This run uses the IHP SG13G2 PDK with a modified .lib file. The gates' delay, capacitance and power values were changed, so the results differ from those of the original IHP SG13G2. The other PDK files (.lef, .gds, wire RC) are unchanged.

### src/rtl/echo_stereo_fb_if.sv
// Memory bus between the echo engine and its delay-line RAM.
// The master (echo_stereo_fb) drives the address, write data and write
// enable. The slave (the RAM) returns read data one cycle after the address.
//   mem_q    : read data, slave -> master
//   mem_d    : write data, master -> slave
//   mem_addr : {ptr, ch}; ch 0 = left, ch 1 = right
//   mem_we   : write enable
interface echo_stereo_fb_if #(
  parameter int DATA_W = 16,
  parameter int ADDR_W = 16
);
  logic signed [DATA_W-1:0] mem_q;
  logic signed [DATA_W-1:0] mem_d;
  logic        [ADDR_W-1:0] mem_addr;
  logic                     mem_we;

  modport master (input mem_q, output mem_d, mem_addr, mem_we);
  modport slave  (output mem_q, input mem_d, mem_addr, mem_we);
endinterface

### src/rtl/echo_stereo_fb.sv
// Stereo feedback echo built on an external single-port delay-line RAM.
// Each accepted stereo pair is handled as read-L, write-L, read-R, write-R:
//   y = sat(x + (delayed >>> fb_shift))
// y is written back into the line, which produces a decaying repeat every
// delay_len samples. In bypass (enable=0) the output is the input, and zeros
// are written so the line is flushed.
// After reset, an INIT pass clears the whole RAM before samples are accepted.
// Ports:
//   clk, ADCLRCK               clock; asynchronous active-high reset
//   sample_stb                 one-cycle strobe qualifying left_in/right_in
//   left_in, right_in          signed input samples
//   delay_len                  echo delay in samples (0 is treated as 1)
//   fb_shift                   feedback gain 2^-fb_shift
//   enable                     echo on / bypass+flush
//   mem                        delay-line RAM bus (master side)
//   left_out, right_out        processed samples, held between updates
//   out_valid                  one-cycle pulse when outputs update
//   busy                       engine not idle
//   overrun                    sticky: a strobe was dropped while busy
module echo_stereo_fb #(
  parameter int DATA_W = 16,
  parameter int ADDR_W = 16
) (
  input  logic                     clk,
  input  logic                     ADCLRCK,
  input  logic                     sample_stb,
  input  logic signed [DATA_W-1:0] left_in,
  input  logic signed [DATA_W-1:0] right_in,
  input  logic        [ADDR_W-2:0] delay_len,
  input  logic        [2:0]        fb_shift,
  input  logic                     enable,
  echo_stereo_fb_if.master         mem,
  output logic signed [DATA_W-1:0] left_out,
  output logic signed [DATA_W-1:0] right_out,
  output logic                     out_valid,
  output logic                     busy,
  output logic                     overrun
);

  typedef enum logic [2:0] {INIT, IDLE, RD_L, WR_L, RD_R, WR_R, DONE} state_t;

  localparam logic signed [DATA_W-1:0] S_MAX = {1'b0, {(DATA_W-1){1'b1}}};
  localparam logic signed [DATA_W-1:0] S_MIN = {1'b1, {(DATA_W-1){1'b0}}};

  state_t                   state_q, state_d;
  logic        [ADDR_W-1:0] init_q, init_d;
  logic        [ADDR_W-2:0] ptr_q, ptr_d;
  logic signed [DATA_W-1:0] xl_q, xl_d, xr_q, xr_d;
  logic        [ADDR_W-2:0] dl_q, dl_d;
  logic        [2:0]        fb_q, fb_d;
  logic                     en_q, en_d;
  logic signed [DATA_W-1:0] yl_q, yl_d;
  logic signed [DATA_W-1:0] lo_q, lo_d, ro_q, ro_d;
  logic                     ov_q, ov_d;
  logic                     orun_q, orun_d;

  logic signed [DATA_W-1:0] x_cur, fb_val, y_sat, y_cur;
  logic        [DATA_W:0]   sum;
  logic        [ADDR_W-1:0] ptr_inc, dl_eff;
  logic        [ADDR_W-2:0] ptr_nxt;
  logic signed [DATA_W-1:0] mem_d_c;
  logic        [ADDR_W-1:0] mem_addr_c;
  logic                     mem_we_c;

  // Feedback datapath: the channel is selected by the write state in progress.
  always_comb begin
    x_cur  = (state_q == WR_R) ? xr_q : xl_q;
    fb_val = $signed(mem.mem_q) >>> fb_q;
    // One guard bit; the sum overflowed when the top two bits differ.
    sum    = {x_cur[DATA_W-1], x_cur} + {fb_val[DATA_W-1], fb_val};
    if (sum[DATA_W] != sum[DATA_W-1]) y_sat = sum[DATA_W] ? S_MIN : S_MAX;
    else                              y_sat = sum[DATA_W-1:0];
    y_cur  = en_q ? y_sat : x_cur;
  end

  // Pointer wrap uses >= rather than ==. If delay_len shrinks below the
  // current pointer, the pointer then returns to 0 on the next advance.
  always_comb begin
    ptr_inc = {1'b0, ptr_q} + ADDR_W'(1);
    dl_eff  = (dl_q == '0) ? ADDR_W'(1) : {1'b0, dl_q};
    ptr_nxt = (ptr_inc >= dl_eff) ? '0 : ptr_inc[ADDR_W-2:0];
  end

  always_comb begin
    state_d    = state_q;
    init_d     = init_q;
    ptr_d      = ptr_q;
    xl_d       = xl_q;
    xr_d       = xr_q;
    dl_d       = dl_q;
    fb_d       = fb_q;
    en_d       = en_q;
    yl_d       = yl_q;
    lo_d       = lo_q;
    ro_d       = ro_q;
    ov_d       = 1'b0;
    orun_d     = orun_q | (sample_stb && (state_q != IDLE));
    mem_we_c   = 1'b0;
    mem_d_c    = '0;
    mem_addr_c = {ptr_q, 1'b0};
    case (state_q)
      INIT: begin
        mem_we_c   = 1'b1;
        mem_addr_c = init_q;
        init_d     = init_q + ADDR_W'(1);
        if (init_q == '1) state_d = IDLE;
      end
      IDLE: begin
        if (sample_stb) begin
          xl_d    = left_in;
          xr_d    = right_in;
          dl_d    = delay_len;
          fb_d    = fb_shift;
          en_d    = enable;
          state_d = RD_L;
        end
      end
      RD_L: state_d = WR_L;
      WR_L: begin
        mem_we_c = 1'b1;
        mem_d_c  = en_q ? y_cur : '0;
        yl_d     = y_cur;
        state_d  = RD_R;
      end
      RD_R: begin
        mem_addr_c = {ptr_q, 1'b1};
        state_d    = WR_R;
      end
      WR_R: begin
        mem_addr_c = {ptr_q, 1'b1};
        mem_we_c   = 1'b1;
        mem_d_c    = en_q ? y_cur : '0;
        // Outputs are registered here so that they are visible during DONE.
        lo_d       = yl_q;
        ro_d       = y_cur;
        ov_d       = 1'b1;
        state_d    = DONE;
      end
      DONE: begin
        ptr_d   = ptr_nxt;
        state_d = IDLE;
      end
      default: state_d = INIT;
    endcase
  end

  always_ff @(posedge clk or posedge ADCLRCK) begin
    if (ADCLRCK) begin
      state_q <= INIT;
      init_q  <= '0;
      ptr_q   <= '0;
      xl_q    <= '0;
      xr_q    <= '0;
      dl_q    <= '0;
      fb_q    <= '0;
      en_q    <= 1'b0;
      yl_q    <= '0;
      lo_q    <= '0;
      ro_q    <= '0;
      ov_q    <= 1'b0;
      orun_q  <= 1'b0;
    end else begin
      state_q <= state_d;
      init_q  <= init_d;
      ptr_q   <= ptr_d;
      xl_q    <= xl_d;
      xr_q    <= xr_d;
      dl_q    <= dl_d;
      fb_q    <= fb_d;
      en_q    <= en_d;
      yl_q    <= yl_d;
      lo_q    <= lo_d;
      ro_q    <= ro_d;
      ov_q    <= ov_d;
      orun_q  <= orun_d;
    end
  end

  assign mem.mem_d    = mem_d_c;
  assign mem.mem_addr = mem_addr_c;
  assign mem.mem_we   = mem_we_c;
  assign left_out     = lo_q;
  assign right_out    = ro_q;
  assign out_valid    = ov_q;
  assign busy         = (state_q != IDLE);
  assign overrun      = orun_q;

endmodule

### src/flat_wrapper.sv
// flat-port wrapper written by rule: the top's interface ports become plain ports
module echo_stereo_fb_flat 
#(
  parameter int DATA_W = 16,
  parameter int ADDR_W = 16
)
  (clk, ADCLRCK, sample_stb, left_in, right_in, delay_len, fb_shift, enable, left_out, right_out, out_valid, busy, overrun, mem_mem_q, mem_mem_d, mem_mem_addr, mem_mem_we);
  echo_stereo_fb_if #(.DATA_W(DATA_W), .ADDR_W(ADDR_W)) mem_i ();
  input  logic clk;
  input  logic ADCLRCK;
  input  logic sample_stb;
  input  logic signed [DATA_W-1:0] left_in;
  input  logic signed [DATA_W-1:0] right_in;
  input  logic        [ADDR_W-2:0] delay_len;
  input  logic        [2:0] fb_shift;
  input  logic enable;
  output logic signed [DATA_W-1:0] left_out;
  output logic signed [DATA_W-1:0] right_out;
  output logic out_valid;
  output logic busy;
  output logic overrun;
  input wire logic [$bits(mem_i.mem_q)-1:0] mem_mem_q;
  output wire logic [$bits(mem_i.mem_d)-1:0] mem_mem_d;
  output wire logic [$bits(mem_i.mem_addr)-1:0] mem_mem_addr;
  output wire logic [$bits(mem_i.mem_we)-1:0] mem_mem_we;
  assign mem_i.mem_q = mem_mem_q;
  assign mem_mem_d = mem_i.mem_d;
  assign mem_mem_addr = mem_i.mem_addr;
  assign mem_mem_we = mem_i.mem_we;
  echo_stereo_fb #(.DATA_W(DATA_W), .ADDR_W(ADDR_W)) u_core (.clk(clk), .ADCLRCK(ADCLRCK), .sample_stb(sample_stb), .left_in(left_in), .right_in(right_in), .delay_len(delay_len), .fb_shift(fb_shift), .enable(enable), .mem(mem_i), .left_out(left_out), .right_out(right_out), .out_valid(out_valid), .busy(busy), .overrun(overrun));
endmodule
### config.mk
export PLATFORM = ihp-sg13g2
export DESIGN_NAME = echo_stereo_fb_flat
export DESIGN_NICKNAME = d
export VERILOG_FILES = /design/src/rtl/echo_stereo_fb_if.sv /design/src/rtl/echo_stereo_fb.sv /design/src/flat_wrapper.sv
export SDC_FILE = /design/constraint.sdc
export NUM_CORES = 1
export LEC_CHECK = 0
export CORE_MARGIN = 25
export CORE_UTILIZATION = 55
export CTS_CLUSTER_DIAMETER = 40
export CTS_CLUSTER_SIZE = 7
export DETAILED_ROUTE_END_ITERATION = 12
export DONT_BUFFER_PORTS = 1
export LIB_FILES = /design/modified/sg13g2_stdcell_typ_1p20V_25C.lib
export PLACE_DENSITY = 0.74
export SLEW_MARGIN = 20
export SYNTH_ARGS = -nofsm -noshare
export SYNTH_HDL_FRONTEND = slang
export SYNTH_SLANG_ARGS = --single-unit
### constraint.sdc
create_clock -name clk -period 5.61 [get_ports clk]
set_input_delay 1.122 -clock clk [delete_from_list [all_inputs] [get_ports clk]]
set_output_delay 1.122 -clock clk [all_outputs]
set_load 0.01 [all_outputs]
### ihp-sg13g2_excerpts/config.mk
# From ihp-sg13g2/config.mk (excerpt)
# The design's config.mk overrides what is set with ?=.
export DONT_USE_CELLS += \
sg13g2_lgcp_1 \
sg13g2_sighold \
sg13g2_slgcp_1 \
sg13g2_dfrbp_2
export CORE_MARGIN ?= 17.5
export PLACE_DENSITY ?= 0.65
export MIN_ROUTING_LAYER    ?= Metal2
export MAX_ROUTING_LAYER    ?= Metal5
### ihp-sg13g2_excerpts/tech.lef
# From ihp-sg13g2/lef/sg13g2_tech.lef (excerpt)
LAYER Metal1
  TYPE ROUTING ;
  DIRECTION HORIZONTAL ;
  PITCH 0.42 ;
  WIDTH 0.16 ;
END Metal1
LAYER Metal2
  TYPE ROUTING ;
  DIRECTION VERTICAL ;
  PITCH 0.48 ;
  WIDTH 0.20 ;
END Metal2
LAYER Metal3
  TYPE ROUTING ;
  DIRECTION HORIZONTAL ;
  PITCH 0.42 ;
  WIDTH 0.20 ;
END Metal3
LAYER Metal4
  TYPE ROUTING ;
  DIRECTION VERTICAL ;
  PITCH 0.48 ;
  WIDTH 0.20 ;
END Metal4
LAYER Metal5
  TYPE ROUTING ;
  DIRECTION HORIZONTAL ;
  PITCH 0.42 ;
  WIDTH 0.20 ;
END Metal5
# From ihp-sg13g2/lef/sg13g2_stdcell.lef (excerpt)
SITE CoreSite
  CLASS CORE ;
  SIZE 0.48 BY 3.78 ;
END CoreSite
### ihp-sg13g2_excerpts/setRC.tcl
# From ihp-sg13g2/setRC.tcl (excerpt)
# kohm/um and pF/um, for estimates until the routed wires are extracted.
set_layer_rc -layer Metal2 -resistance 2.53519E-03 -capacitance 1.69121E-04
set_layer_rc -layer Metal3 -resistance 1.54329E-03 -capacitance 1.82832E-04
set_layer_rc -layer Metal4 -resistance 6.31424E-04 -capacitance 1.66454E-04
set_layer_rc -layer Metal5 -resistance 6.84051E-04 -capacitance 8.57431E-05
set_wire_rc -signal -resistance 2.07259E-03 -capacitance 1.73072E-04
set_wire_rc -clock -resistance 2.48603E-03 -capacitance 1.44812E-04
### ihp-sg13g2_excerpts/modified/cells.lib
/* Modified .lib (not the original IHP SG13G2 values) */
/* An excerpt, not the whole library; the values are the modified ones that the flow read. Cells:
   for some kinds of gate, the type with the most total area after synthesis. It also covers part of
   the worst setup path after layout. Some of that path's arcs have their delay table, with only the
   index points near the path's slews and loads. Where several tables fit an arc's edges, the
   slowest sets its delay; tables that set no delay on this path are left out. Further tables are
   examples, with their first few index points only. Other cells, attributes and tables are omitted.
   */
/* /design/modified/sg13g2_stdcell_typ_1p20V_25C.lib (modified) */
library (sg13g2_stdcell_typ_1p20V_25C) {
  delay_model : table_lookup;
  capacitive_load_unit (1,pf);
  leakage_power_unit : "1pW";
  time_unit : "1ns";
  voltage_unit : "1V";
  nom_voltage : 1.2;
  power_lut_template (POWER_7x7ds1) {
    variable_1 : input_transition_time;
    variable_2 : total_output_net_capacitance;
  }
  lu_table_template (TIMING_DELAY_7x7ds1) {
    variable_1 : input_net_transition;
    variable_2 : total_output_net_capacitance;
  }
  power_lut_template (passive_POWER_7x1ds1) {
    variable_1 : input_transition_time;
  }
  cell (sg13g2_a21o_1) {
    area : 12.7008;
    cell_leakage_power : 223.197;
    pin (X) {
      direction : "output";
      function : "((A1*A2)+B1)";
      max_capacitance : 0.3;
    }
    pin (A1) {
      direction : "input";
      capacitance : 0.00394049;
      rise_capacitance : 0.00392947;
      fall_capacitance : 0.00395153;
    }
    pin (A2) {
      direction : "input";
      capacitance : 0.00407064;
      rise_capacitance : 0.00413452;
      fall_capacitance : 0.00400676;
    }
    pin (B1) {
      direction : "input";
      capacitance : 0.00381586;
      rise_capacitance : 0.00390914;
      fall_capacitance : 0.0037226;
    }
  }
  cell (sg13g2_a21oi_1) {
    area : 9.072;
    pin (Y) {
      direction : "output";
      function : "!((A1*A2)+B1)";
      max_capacitance : 0.3;
      timing () {
        related_pin : "A2";
        timing_sense : negative_unate;
        timing_type : combinational;
        cell_rise (TIMING_DELAY_7x7ds1) {
          index_1 ("0.0966, 0.174, 0.3294");
          index_2 ("0.001, 0.0234, 0.039");
          values ( \
            "0.0689933, 0.182299, 0.257404", \
            "0.0831129, 0.205405, 0.281233", \
            "0.101559, 0.246142, 0.326876" \
          );
        }
      }
    }
    pin (A1) {
      direction : "input";
      capacitance : 0.00437018;
      rise_capacitance : 0.00432958;
      fall_capacitance : 0.00441078;
    }
    pin (A2) {
      direction : "input";
      capacitance : 0.00442176;
      rise_capacitance : 0.00448894;
      fall_capacitance : 0.00435458;
    }
    pin (B1) {
      direction : "input";
      capacitance : 0.00417352;
      rise_capacitance : 0.00427576;
      fall_capacitance : 0.0040713;
    }
  }
  cell (sg13g2_and2_1) {
    area : 9.072;
    cell_leakage_power : 183.021;
    pin (X) {
      direction : "output";
      function : "(A*B)";
      max_capacitance : 0.3;
      timing () {
        related_pin : "A";
        timing_sense : positive_unate;
        timing_type : combinational;
        cell_rise (TIMING_DELAY_7x7ds1) {
          index_1 ("0.0186, 0.0966");
          index_2 ("0.001, 0.0234");
          values ( \
            "0.0709383, 0.144538", \
            "0.105381, 0.180022" \
          );
        }
      }
    }
    pin (A) {
      direction : "input";
      capacitance : 0.00277139;
      rise_capacitance : 0.00277336;
      fall_capacitance : 0.00276941;
    }
    pin (B) {
      direction : "input";
      capacitance : 0.00276437;
      rise_capacitance : 0.00282256;
      fall_capacitance : 0.00270619;
    }
  }
  cell (sg13g2_buf_1) {
    area : 7.2576;
    cell_leakage_power : 189.745;
    pin (X) {
      direction : "output";
      function : "A";
      max_capacitance : 0.3;
      timing () {
        related_pin : "A";
        timing_sense : positive_unate;
        timing_type : combinational;
        cell_rise (TIMING_DELAY_7x7ds1) {
          index_1 ("0.0186, 0.0966, 0.174");
          index_2 ("0.0234, 0.039, 0.0648");
          values ( \
            "0.0991709, 0.136646, 0.198504", \
            "0.128336, 0.165872, 0.227633", \
            "0.14687, 0.184335, 0.2462" \
          );
        }
      }
    }
    pin (A) {
      direction : "input";
      capacitance : 0.00294241;
      rise_capacitance : 0.00298055;
      fall_capacitance : 0.00290427;
    }
  }
  cell (sg13g2_dfrbpq_1) {
    area : 48.9888;
    cell_leakage_power : 724.933;
    pin (Q) {
      direction : "output";
      function : "IQ";
      max_capacitance : 0.3;
      timing () {
        related_pin : "CLK";
        timing_sense : non_unate;
        timing_type : rising_edge;
        cell_rise (TIMING_DELAY_7x7ds1) {
          index_1 ("0.0186, 0.0966, 0.174");
          index_2 ("0.001, 0.0234, 0.039, 0.0648");
          values ( \
            "0.146933, 0.208263, 0.24898, 0.316537", \
            "0.18225, 0.24412, 0.284946, 0.352167", \
            "0.206379, 0.268135, 0.308951, 0.376162" \
          );
        }
      }
    }
    pin (CLK) {
      direction : "input";
      capacitance : 0.00409913;
      rise_capacitance : 0.00439464;
      fall_capacitance : 0.00375436;
      internal_power () {
        rise_power (passive_POWER_7x1ds1) {
          index_1 ("0.0186, 0.0966");
          values ( \
            "0.00751182, 0.00724914" \
          );
        }
      }
    }
    pin (D) {
      direction : "input";
      capacitance : 0.00210104;
      rise_capacitance : 0.0020861;
      fall_capacitance : 0.00211599;
    }
    pin (RESET_B) {
      direction : "input";
      capacitance : 0.00752826;
      rise_capacitance : 0.00754295;
      fall_capacitance : 0.007516;
    }
    ff (IQ,IQN) {
      clear : "RESET_B'";
      clocked_on : "CLK";
      next_state : "D";
    }
  }
  cell (sg13g2_inv_1) {
    area : 5.4432;
    cell_leakage_power : 58.593;
    pin (Y) {
      direction : "output";
      function : "!(A)";
      max_capacitance : 0.3;
      timing () {
        related_pin : "A";
        timing_sense : negative_unate;
        timing_type : combinational;
        cell_rise (TIMING_DELAY_7x7ds1) {
          index_1 ("0.0186, 0.0966, 0.174");
          index_2 ("0.001, 0.0234");
          values ( \
            "0.0176856, 0.0730113", \
            "0.0342567, 0.109546", \
            "0.042535, 0.138486" \
          );
        }
      }
    }
    pin (A) {
      direction : "input";
      capacitance : 0.0029248;
      rise_capacitance : 0.00297758;
      fall_capacitance : 0.00287202;
    }
  }
  cell (sg13g2_mux2_1) {
    area : 18.144;
    cell_leakage_power : 214.315;
    pin (X) {
      direction : "output";
      function : "(!S*A0)+(S*A1)";
      max_capacitance : 0.3;
      timing () {
        related_pin : "S";
        timing_sense : negative_unate;
        timing_type : combinational;
        when : "(A0 * !A1)";
        cell_rise (TIMING_DELAY_7x7ds1) {
          index_1 ("0.0186, 0.0966, 0.174, 0.3294");
          index_2 ("0.001, 0.0234");
          values ( \
            "0.146764, 0.234701", \
            "0.189056, 0.277125", \
            "0.215358, 0.303394", \
            "0.252689, 0.340807" \
          );
        }
      }
      internal_power () {
        related_pin : "S";
        rise_power (POWER_7x7ds1) {
          index_1 ("0.0186, 0.0966, 0.174");
          index_2 ("0.001, 0.0234, 0.039");
          values ( \
            "0.00780602, 0.00813334, 0.00815699", \
            "0.00772747, 0.00803819, 0.00808841", \
            "0.00770064, 0.00795047, 0.00800344" \
          );
        }
      }
    }
    pin (A0) {
      direction : "input";
      capacitance : 0.00422644;
      rise_capacitance : 0.00429098;
      fall_capacitance : 0.00416188;
    }
    pin (A1) {
      direction : "input";
      capacitance : 0.00438461;
      rise_capacitance : 0.00444889;
      fall_capacitance : 0.00432033;
    }
    pin (S) {
      direction : "input";
      capacitance : 0.00767647;
      rise_capacitance : 0.00774682;
      fall_capacitance : 0.00760613;
    }
  }
  cell (sg13g2_nand2_1) {
    area : 7.2576;
    cell_leakage_power : 139.742;
    pin (Y) {
      direction : "output";
      function : "!(A*B)";
      max_capacitance : 0.3;
    }
    pin (A) {
      direction : "input";
      capacitance : 0.00412688;
      rise_capacitance : 0.00418653;
      fall_capacitance : 0.00406723;
    }
    pin (B) {
      direction : "input";
      capacitance : 0.00425871;
      rise_capacitance : 0.00442732;
      fall_capacitance : 0.00409009;
    }
  }
  cell (sg13g2_nand3b_1) {
    area : 12.7008;
    pin (Y) {
      direction : "output";
      function : "!(!A_N*B*C)";
      max_capacitance : 0.3;
      timing () {
        related_pin : "C";
        timing_sense : negative_unate;
        timing_type : combinational;
        cell_fall (TIMING_DELAY_7x7ds1) {
          index_1 ("0.0966, 0.174");
          index_2 ("0.039, 0.0648");
          values ( \
            "0.404039, 0.598545", \
            "0.438433, 0.63342" \
          );
        }
      }
    }
    pin (A_N) {
      direction : "input";
      capacitance : 0.00317826;
      rise_capacitance : 0.0032211;
      fall_capacitance : 0.0031354;
    }
    pin (B) {
      direction : "input";
      capacitance : 0.00425152;
      rise_capacitance : 0.00440267;
      fall_capacitance : 0.00410035;
    }
    pin (C) {
      direction : "input";
      capacitance : 0.00427547;
      rise_capacitance : 0.00444894;
      fall_capacitance : 0.004102;
    }
  }
  cell (sg13g2_nor2_1) {
    area : 7.2576;
    cell_leakage_power : 111.947;
    pin (Y) {
      direction : "output";
      function : "!(A+B)";
      max_capacitance : 0.3;
      timing () {
        related_pin : "A";
        timing_sense : negative_unate;
        timing_type : combinational;
        cell_rise (TIMING_DELAY_7x7ds1) {
          index_1 ("0.0186, 0.0966, 0.174");
          index_2 ("0.001, 0.0234, 0.039");
          values ( \
            "0.0440453, 0.181563, 0.275831", \
            "0.0688911, 0.214242, 0.308827", \
            "0.0823914, 0.242756, 0.338547" \
          );
        }
      }
    }
    pin (A) {
      direction : "input";
      capacitance : 0.00319271;
      rise_capacitance : 0.00316279;
      fall_capacitance : 0.00322264;
    }
    pin (B) {
      direction : "input";
      capacitance : 0.00306501;
      rise_capacitance : 0.00314241;
      fall_capacitance : 0.00298761;
    }
  }
  cell (sg13g2_o21ai_1) {
    area : 9.072;
    cell_leakage_power : 107.644;
    pin (Y) {
      direction : "output";
      function : "!((A1+A2)*B1)";
      max_capacitance : 0.3;
      timing () {
        related_pin : "B1";
        timing_sense : negative_unate;
        timing_type : combinational;
        when : "(!A1 * A2)";
        cell_fall (TIMING_DELAY_7x7ds1) {
          index_1 ("0.0966, 0.174, 0.3294");
          index_2 ("0.001, 0.0234, 0.039");
          values ( \
            "0.0780044, 0.250656, 0.349807", \
            "0.0947819, 0.30196, 0.407837", \
            "0.116247, 0.381073, 0.505058" \
          );
        }
      }
      internal_power () {
        related_pin : "B1";
        rise_power (POWER_7x7ds1) {
          index_1 ("0.0186, 0.0966, 0.174");
          index_2 ("0.001, 0.0234, 0.039");
          values ( \
            "0.00113925, 0.00148473, 0.0014796", \
            "0.00103608, 0.00132595, 0.00135217", \
            "0.00113583, 0.00122864, 0.00132037" \
          );
        }
      }
    }
    pin (A1) {
      direction : "input";
      capacitance : 0.00438302;
      rise_capacitance : 0.00450343;
      fall_capacitance : 0.0042626;
    }
    pin (A2) {
      direction : "input";
      capacitance : 0.00434278;
      rise_capacitance : 0.0045858;
      fall_capacitance : 0.00409976;
    }
    pin (B1) {
      direction : "input";
      capacitance : 0.00417252;
      rise_capacitance : 0.00428951;
      fall_capacitance : 0.00405553;
    }
  }
  cell (sg13g2_or2_1) {
    area : 9.072;
    pin (X) {
      direction : "output";
      function : "(A+B)";
      max_capacitance : 0.3;
      timing () {
        related_pin : "A";
        timing_sense : positive_unate;
        timing_type : combinational;
        cell_rise (TIMING_DELAY_7x7ds1) {
          index_1 ("0.0966, 0.174, 0.3294");
          index_2 ("0.0234, 0.039");
          values ( \
            "0.216038, 0.274744", \
            "0.249566, 0.308217", \
            "0.298959, 0.357471" \
          );
        }
      }
    }
    pin (A) {
      direction : "input";
      capacitance : 0.00298719;
      rise_capacitance : 0.00297575;
      fall_capacitance : 0.00299861;
    }
    pin (B) {
      direction : "input";
      capacitance : 0.00277952;
      rise_capacitance : 0.00284224;
      fall_capacitance : 0.00271678;
    }
  }
  cell (sg13g2_or3_1) {
    area : 12.7008;
    cell_leakage_power : 170.692;
    pin (X) {
      direction : "output";
      function : "(A+B+C)";
      max_capacitance : 0.3;
    }
    pin (A) {
      direction : "input";
      capacitance : 0.00313902;
      rise_capacitance : 0.00315182;
      fall_capacitance : 0.00312623;
    }
    pin (B) {
      direction : "input";
      capacitance : 0.00305843;
      rise_capacitance : 0.0031029;
      fall_capacitance : 0.00301396;
    }
    pin (C) {
      direction : "input";
      capacitance : 0.00290773;
      rise_capacitance : 0.00302426;
      fall_capacitance : 0.0027912;
    }
  }
  cell (sg13g2_xnor2_1) {
    area : 14.5152;
    cell_leakage_power : 317.47;
    pin (Y) {
      direction : "output";
      function : "!(A^B)";
      max_capacitance : 0.3;
      timing () {
        related_pin : "A";
        timing_sense : non_unate;
        timing_type : combinational;
        cell_fall (TIMING_DELAY_7x7ds1) {
          index_1 ("0.0186, 0.0966, 0.174, 0.3294");
          index_2 ("0.0234, 0.039");
          values ( \
            "0.139394, 0.202118", \
            "0.175117, 0.238417", \
            "0.206035, 0.271817", \
            "0.257218, 0.330527" \
          );
        }
      }
    }
    pin (A) {
      direction : "input";
      capacitance : 0.00584666;
      rise_capacitance : 0.00588118;
      fall_capacitance : 0.00581214;
    }
    pin (B) {
      direction : "input";
      capacitance : 0.00529184;
      rise_capacitance : 0.00531399;
      fall_capacitance : 0.00526969;
    }
  }
}
(results with the modified .lib)
# The excerpt's cells in the synthesized netlist
# synth_cells_by_type
cell,n,area_um2
dfrbpq_1,135,6613.5
mux2_1,111,2014.0
o21ai_1,109,988.8
nand2_1,93,675.0
a21o_1,39,495.3
buf_1,67,486.3
a21oi_1,52,471.7
xnor2_1,23,333.8
nor2_1,45,326.6
and2_1,23,208.7
inv_1,34,185.1
or3_1,13,165.1
or2_1,13,117.9
nand3b_1,9,114.3
types not in the excerpt (21),205,2562.6
all cells,971,15758.7

# Worst setup path after layout, arc by arc
# With extracted wires. A load is pins plus wire; the timer also models wire resistance, so a delay can differ from the table's value at that load.
# layout_path_start
path_type,reg-to-output
launch_clk_at_ns,0.3382
# layout_arcs
cell,pins,edge_in_out,wire_delay_in_ns,in_slew_ns,fanout,load_pF,cell_delay_ns
dfrbpq_1,CLK to Q,rise to rise,0.0000,0.0216,7,0.0311,0.2295
nand3b_1,C to Y,rise to fall,0.0003,0.1238,8,0.0611,0.5820
buf_1,A to X,fall to fall,0.0018,0.6482,8,0.0569,0.2688
mux2_1,S to X,fall to rise,0.0003,0.1577,2,0.0186,0.2788
buf_1,A to X,rise to rise,0.0004,0.1134,8,0.0390,0.1693
xnor2_1,A to Y,rise to fall,0.0007,0.1412,5,0.0268,0.2069
a221oi_1,B2 to Y,fall to rise,0.0003,0.1698,7,0.0382,0.4096
nand2_1,B to Y,rise to fall,0.0005,0.4362,1,0.0054,0.1704
a221oi_1,B2 to Y,fall to rise,0.0000,0.1139,1,0.0037,0.1374
buf_1,A to X,rise to rise,0.0000,0.0992,8,0.0428,0.1751
or2_1,A to X,rise to rise,0.0007,0.1544,5,0.0265,0.2524
buf_1,A to X,rise to rise,0.0003,0.1544,8,0.0469,0.1983
o21ai_1,B1 to Y,rise to fall,0.0004,0.1685,3,0.0196,0.2629
a21oi_1,A2 to Y,fall to rise,0.0001,0.2277,1,0.0198,0.1987
# layout_path_end
t_arrival_ns,3.8846
required_ns,4.4880
slack_ns,0.6034

(results with the modified .lib)
==> impl_metrics.tcl <==
set metrics [dict create \
    antenna_found_initial 0 \
    viasPerCell 7.21 \
    cts_max_level 5 \
    post-cts-setup-buffers 0 \
    rr_worst_depth 13 \
    drive_above_1_share_pct 6.39 \
    initial_core_util_pct 56.2 \
    grt_start_max_net_pins 17 \
    setup_ws_ps 603 \
    power_switching_mw 2.30 \
    wire_per_inst_um 32.9 \
    ir_worst_vdd_mv 7.89 \
    r2r_start "u_core.state_q[0]" \
    nNetsFinal 1098 \
    syn_area_per_cell_um2 16.2 \
    yosys_warnings 1 \
    synth_seq_cells 135 \
    cts_resized 0 \
    row_count 44 \
    drv_slew 0 \
    start_kind "register" \
    violations "max-fanout violations" \
    port_buffers 0 \
    post-route-min-period_ps 5010 \
    leakage_nw 782 \
    pin_count 138 \
    arrival_ps 3880 \
    tightest_slew_ps 788 \
    swShare_pct 45.4 \
    r2r-end "u_core.yl_q[12]" \
    synth_top_area_share_pct 42.0 \
    maxSlewHeadroom_pct 68.6 \
    min-delay-path-class "reg2reg" \
    setup_viol_count_final 0 \
    grt_overflow 0 \
    worstSkewPairLatency_ps 360 \
    timing.final.crit_share_pct 89.2 \
    power_frac_clock_pct 21.6 \
    clock-sinks 135 \
    cts_hold_buf 0 \
    wl_metal4_um 1640 \
    drv_cap 0 \
    worstSetupEndpointType "primary output" \
    cts-buffers-inserted 49 \
    route.detailed.drc 0 \
    antenna_cells 0 \
    min_from "u_core.init_q[4]" \
    fin_util_pct 61.8 \
    power.density_nw_per_um2 293 \
    clk_pin_slew_ps 20 \
    outcome "finished, violations left" \
    clock_path_buffers 3 \
    grt_pass1_wl_um 51200 \
    area_delta_synth_final_pct 9.97 \
    synth_top_area_cell "dfrbpq_1" \
    ant_nets 0 \
    dp_hpwl_um 26700 \
    ys.flop_type "dfrbpq_1" \
    ys_seq_area_share_pct 42.0 \
    holdPathStages 1 \
    core_um2 28000 \
    p_comb_share_pct 47.5 \
    drtIter0Drc 497 \
    p_seq_share_pct 30.9 \
    synthDistinctLibCells 35 \
    place_congestion 0.562 \
    worstSetupPathType "reg2out" \
    wl_metal2_um 18700 \
    finClkSkew_ps 17.1 \
    syn_inst 971 \
    path_max_fanout 8 \
    taps 0 \
    synthTopCellsByArea "dfrbpq_1 (42%), mux2_1 (13%), o21ai_1 (6.3%)" \
    syn_nets 1041 \
    grt_pass1_vias 7011 \
    cts_tree "built" \
    drtPass1Iterations 5 \
    tns_ps 0 \
    grt.total_usage_pct 9.35 \
    internal_power_mw 2.77 \
    clock.fmax_mhz 200 \
    chipWidth_um 219 \
    place_worst_setup_slack_ps 736 \
    cts_root_buffer "buf_8" \
    synth.cell_area_um2 15800 \
    hold_viol 0 \
    drv_fanout 1 \
    critPathRequiredTime_ps 4490 \
    via_count 7453 \
    die_h_um 219 \
    die_area_um2 48100 \
    r2r_slack_ps 1970 \
    holdPathEnd "u_core.init_q[4]" \
    totalWireLength_um 34000 \
    rsz0062_at_grt "no" \
    wl_metal3_um 13600 \
]
[registers in the layout, indices dropped and copies added (netlist names)]
register	cells
u_core.init_q	16
u_core.left_out	16
u_core.right_out	16
u_core.xl_q	16
u_core.xr_q	16
u_core.yl_q	16
u_core.dl_q	15
u_core.ptr_q	15
u_core.fb_q	3
u_core.state_q	3
u_core.en_q	1
u_core.out_valid	1
u_core.overrun	1
[worst max-delay path: stages, from the launching register on]
cell      delay [ps]
dfrbpq_1         230
nand3b_1         580
buf_1            270
mux2_1           280
buf_1            170
xnor2_1          210
a221oi_1         410
nand2_1          170
a221oi_1         140
buf_1            180
or2_1            250
buf_1            200
o21ai_1          260
a21oi_1          200
[power groups by stage]
stage	clock [mW]	sequential, mW	combinational (mW)
floorplan	0	1.45	1.99
global placement	0	1.57	2.34
detailed placement	0	1.58	2.37
CTS	1.10	1.58	2.38
global route	1.15	1.61	2.62
finish	1.10	1.57	2.41
[per-stage QoR]
stage | cell area, µm² | instances | hold WS (ps) | total power, mW
5_1_grt | 17300 | 1033 | 303 | 5.38
3_5_place_dp | 15700 | 977 | 285 | 3.95
3_3_place_gp | 15700 | 977 | 279 | 3.91
4_1_cts | 17300 | 1033 | 288 | 5.06
6_report | 17300 | 1033 | 284 | 5.08
2_1_floorplan | 15800 | 971 | 263 | 3.44
[worst max-delay path by stage]
stage / cells past startpoint / start / slack (ps) / endpoint
2_1_floorplan: 13 / mem_mem_q[5] / 1270 / mem_mem_d[14]
3_3_place_gp: 12 / mem_mem_q[5] / 820 / mem_mem_d[12]
3_5_place_dp: 12 / mem_mem_q[5] / 740 / mem_mem_d[12]
4_1_cts: 13 / u_core.state_q[0] / 620 / mem_mem_d[12]
5_1_grt: 13 / u_core.state_q[0] / 350 / mem_mem_d[12]
6_report: 13 / u_core.state_q[0] / 600 / mem_mem_d[12]
[synth_stat cells, drive strengths merged, types with 9 or more instances]
master	count
a21o	39
a21oi	53
a221oi	23
a22oi	30
and2	23
buf	85
dfrbpq	135
inv	34
mux2	114
mux4	9
nand2	94
nand2b	15
nand3	23
nand3b	9
nor2	45
nor2b	14
nor3	26
o21ai	109
or2	13
or3	13
xnor2	23
xor2	12
[cells in the final DEF (no fill, tap or decap), drive strengths merged, types with 12 or more instances in the layout]
| master | netlist | routed |
|---|---|---|
| nor2b | 14 | 14 |
| buf | 85 | 147 |
| nor2 | 45 | 45 |
| nand2 | 94 | 94 |
| a21o | 39 | 39 |
| nand2b | 15 | 15 |
| xor2 | 12 | 12 |
| dfrbpq | 135 | 135 |
| mux2 | 114 | 114 |
| a21oi | 53 | 53 |
| and2 | 23 | 23 |
| or2 | 13 | 13 |
| nor3 | 26 | 26 |
| xnor2 | 23 | 23 |
| nand3 | 23 | 23 |
| inv | 34 | 34 |
| or3 | 13 | 13 |
| o21ai | 109 | 109 |
| a221oi | 23 | 23 |
| a22oi | 30 | 30 |
[layer usage]
| layer | GRT usage, % | part of all wire, % | vias up |
|---|---|---|---|
| Metal1 | - | - | 3687 |
| Metal2 | 25.6 | 55 | 3505 |
| Metal3 | 12.9 | 40 | 259 |
| Metal4 | 0.210 | 4.8 | 2 |
| Metal5 | 0.0797 | 0.24 | - |
[cells by family (layout without fill, tap and decap cells)]
logic type      Yosys count  count (layout)  share of synthesized area [%]
compound gates          254             254                           16.7
buf+inv                 119             181                           5.60
xor+xnor                 35              35                           3.22
flops                   135             135                           42.0
mux                     123             123                           15.3
simple gates            305             305                           17.2
[final cells by class]
| class | count | area (µm²) |
|---|---|---|
| inverters | 34 | 185 |
| repair buffers | 91 | 662 |
| multi-input cells | 717 | 8260 |
| clock buffers | 56 | 1610 |
| fillers | 1407 | 10700 |
| flip-flops and latches | 135 | 6610 |
Power figures use the tool's default switching activity.
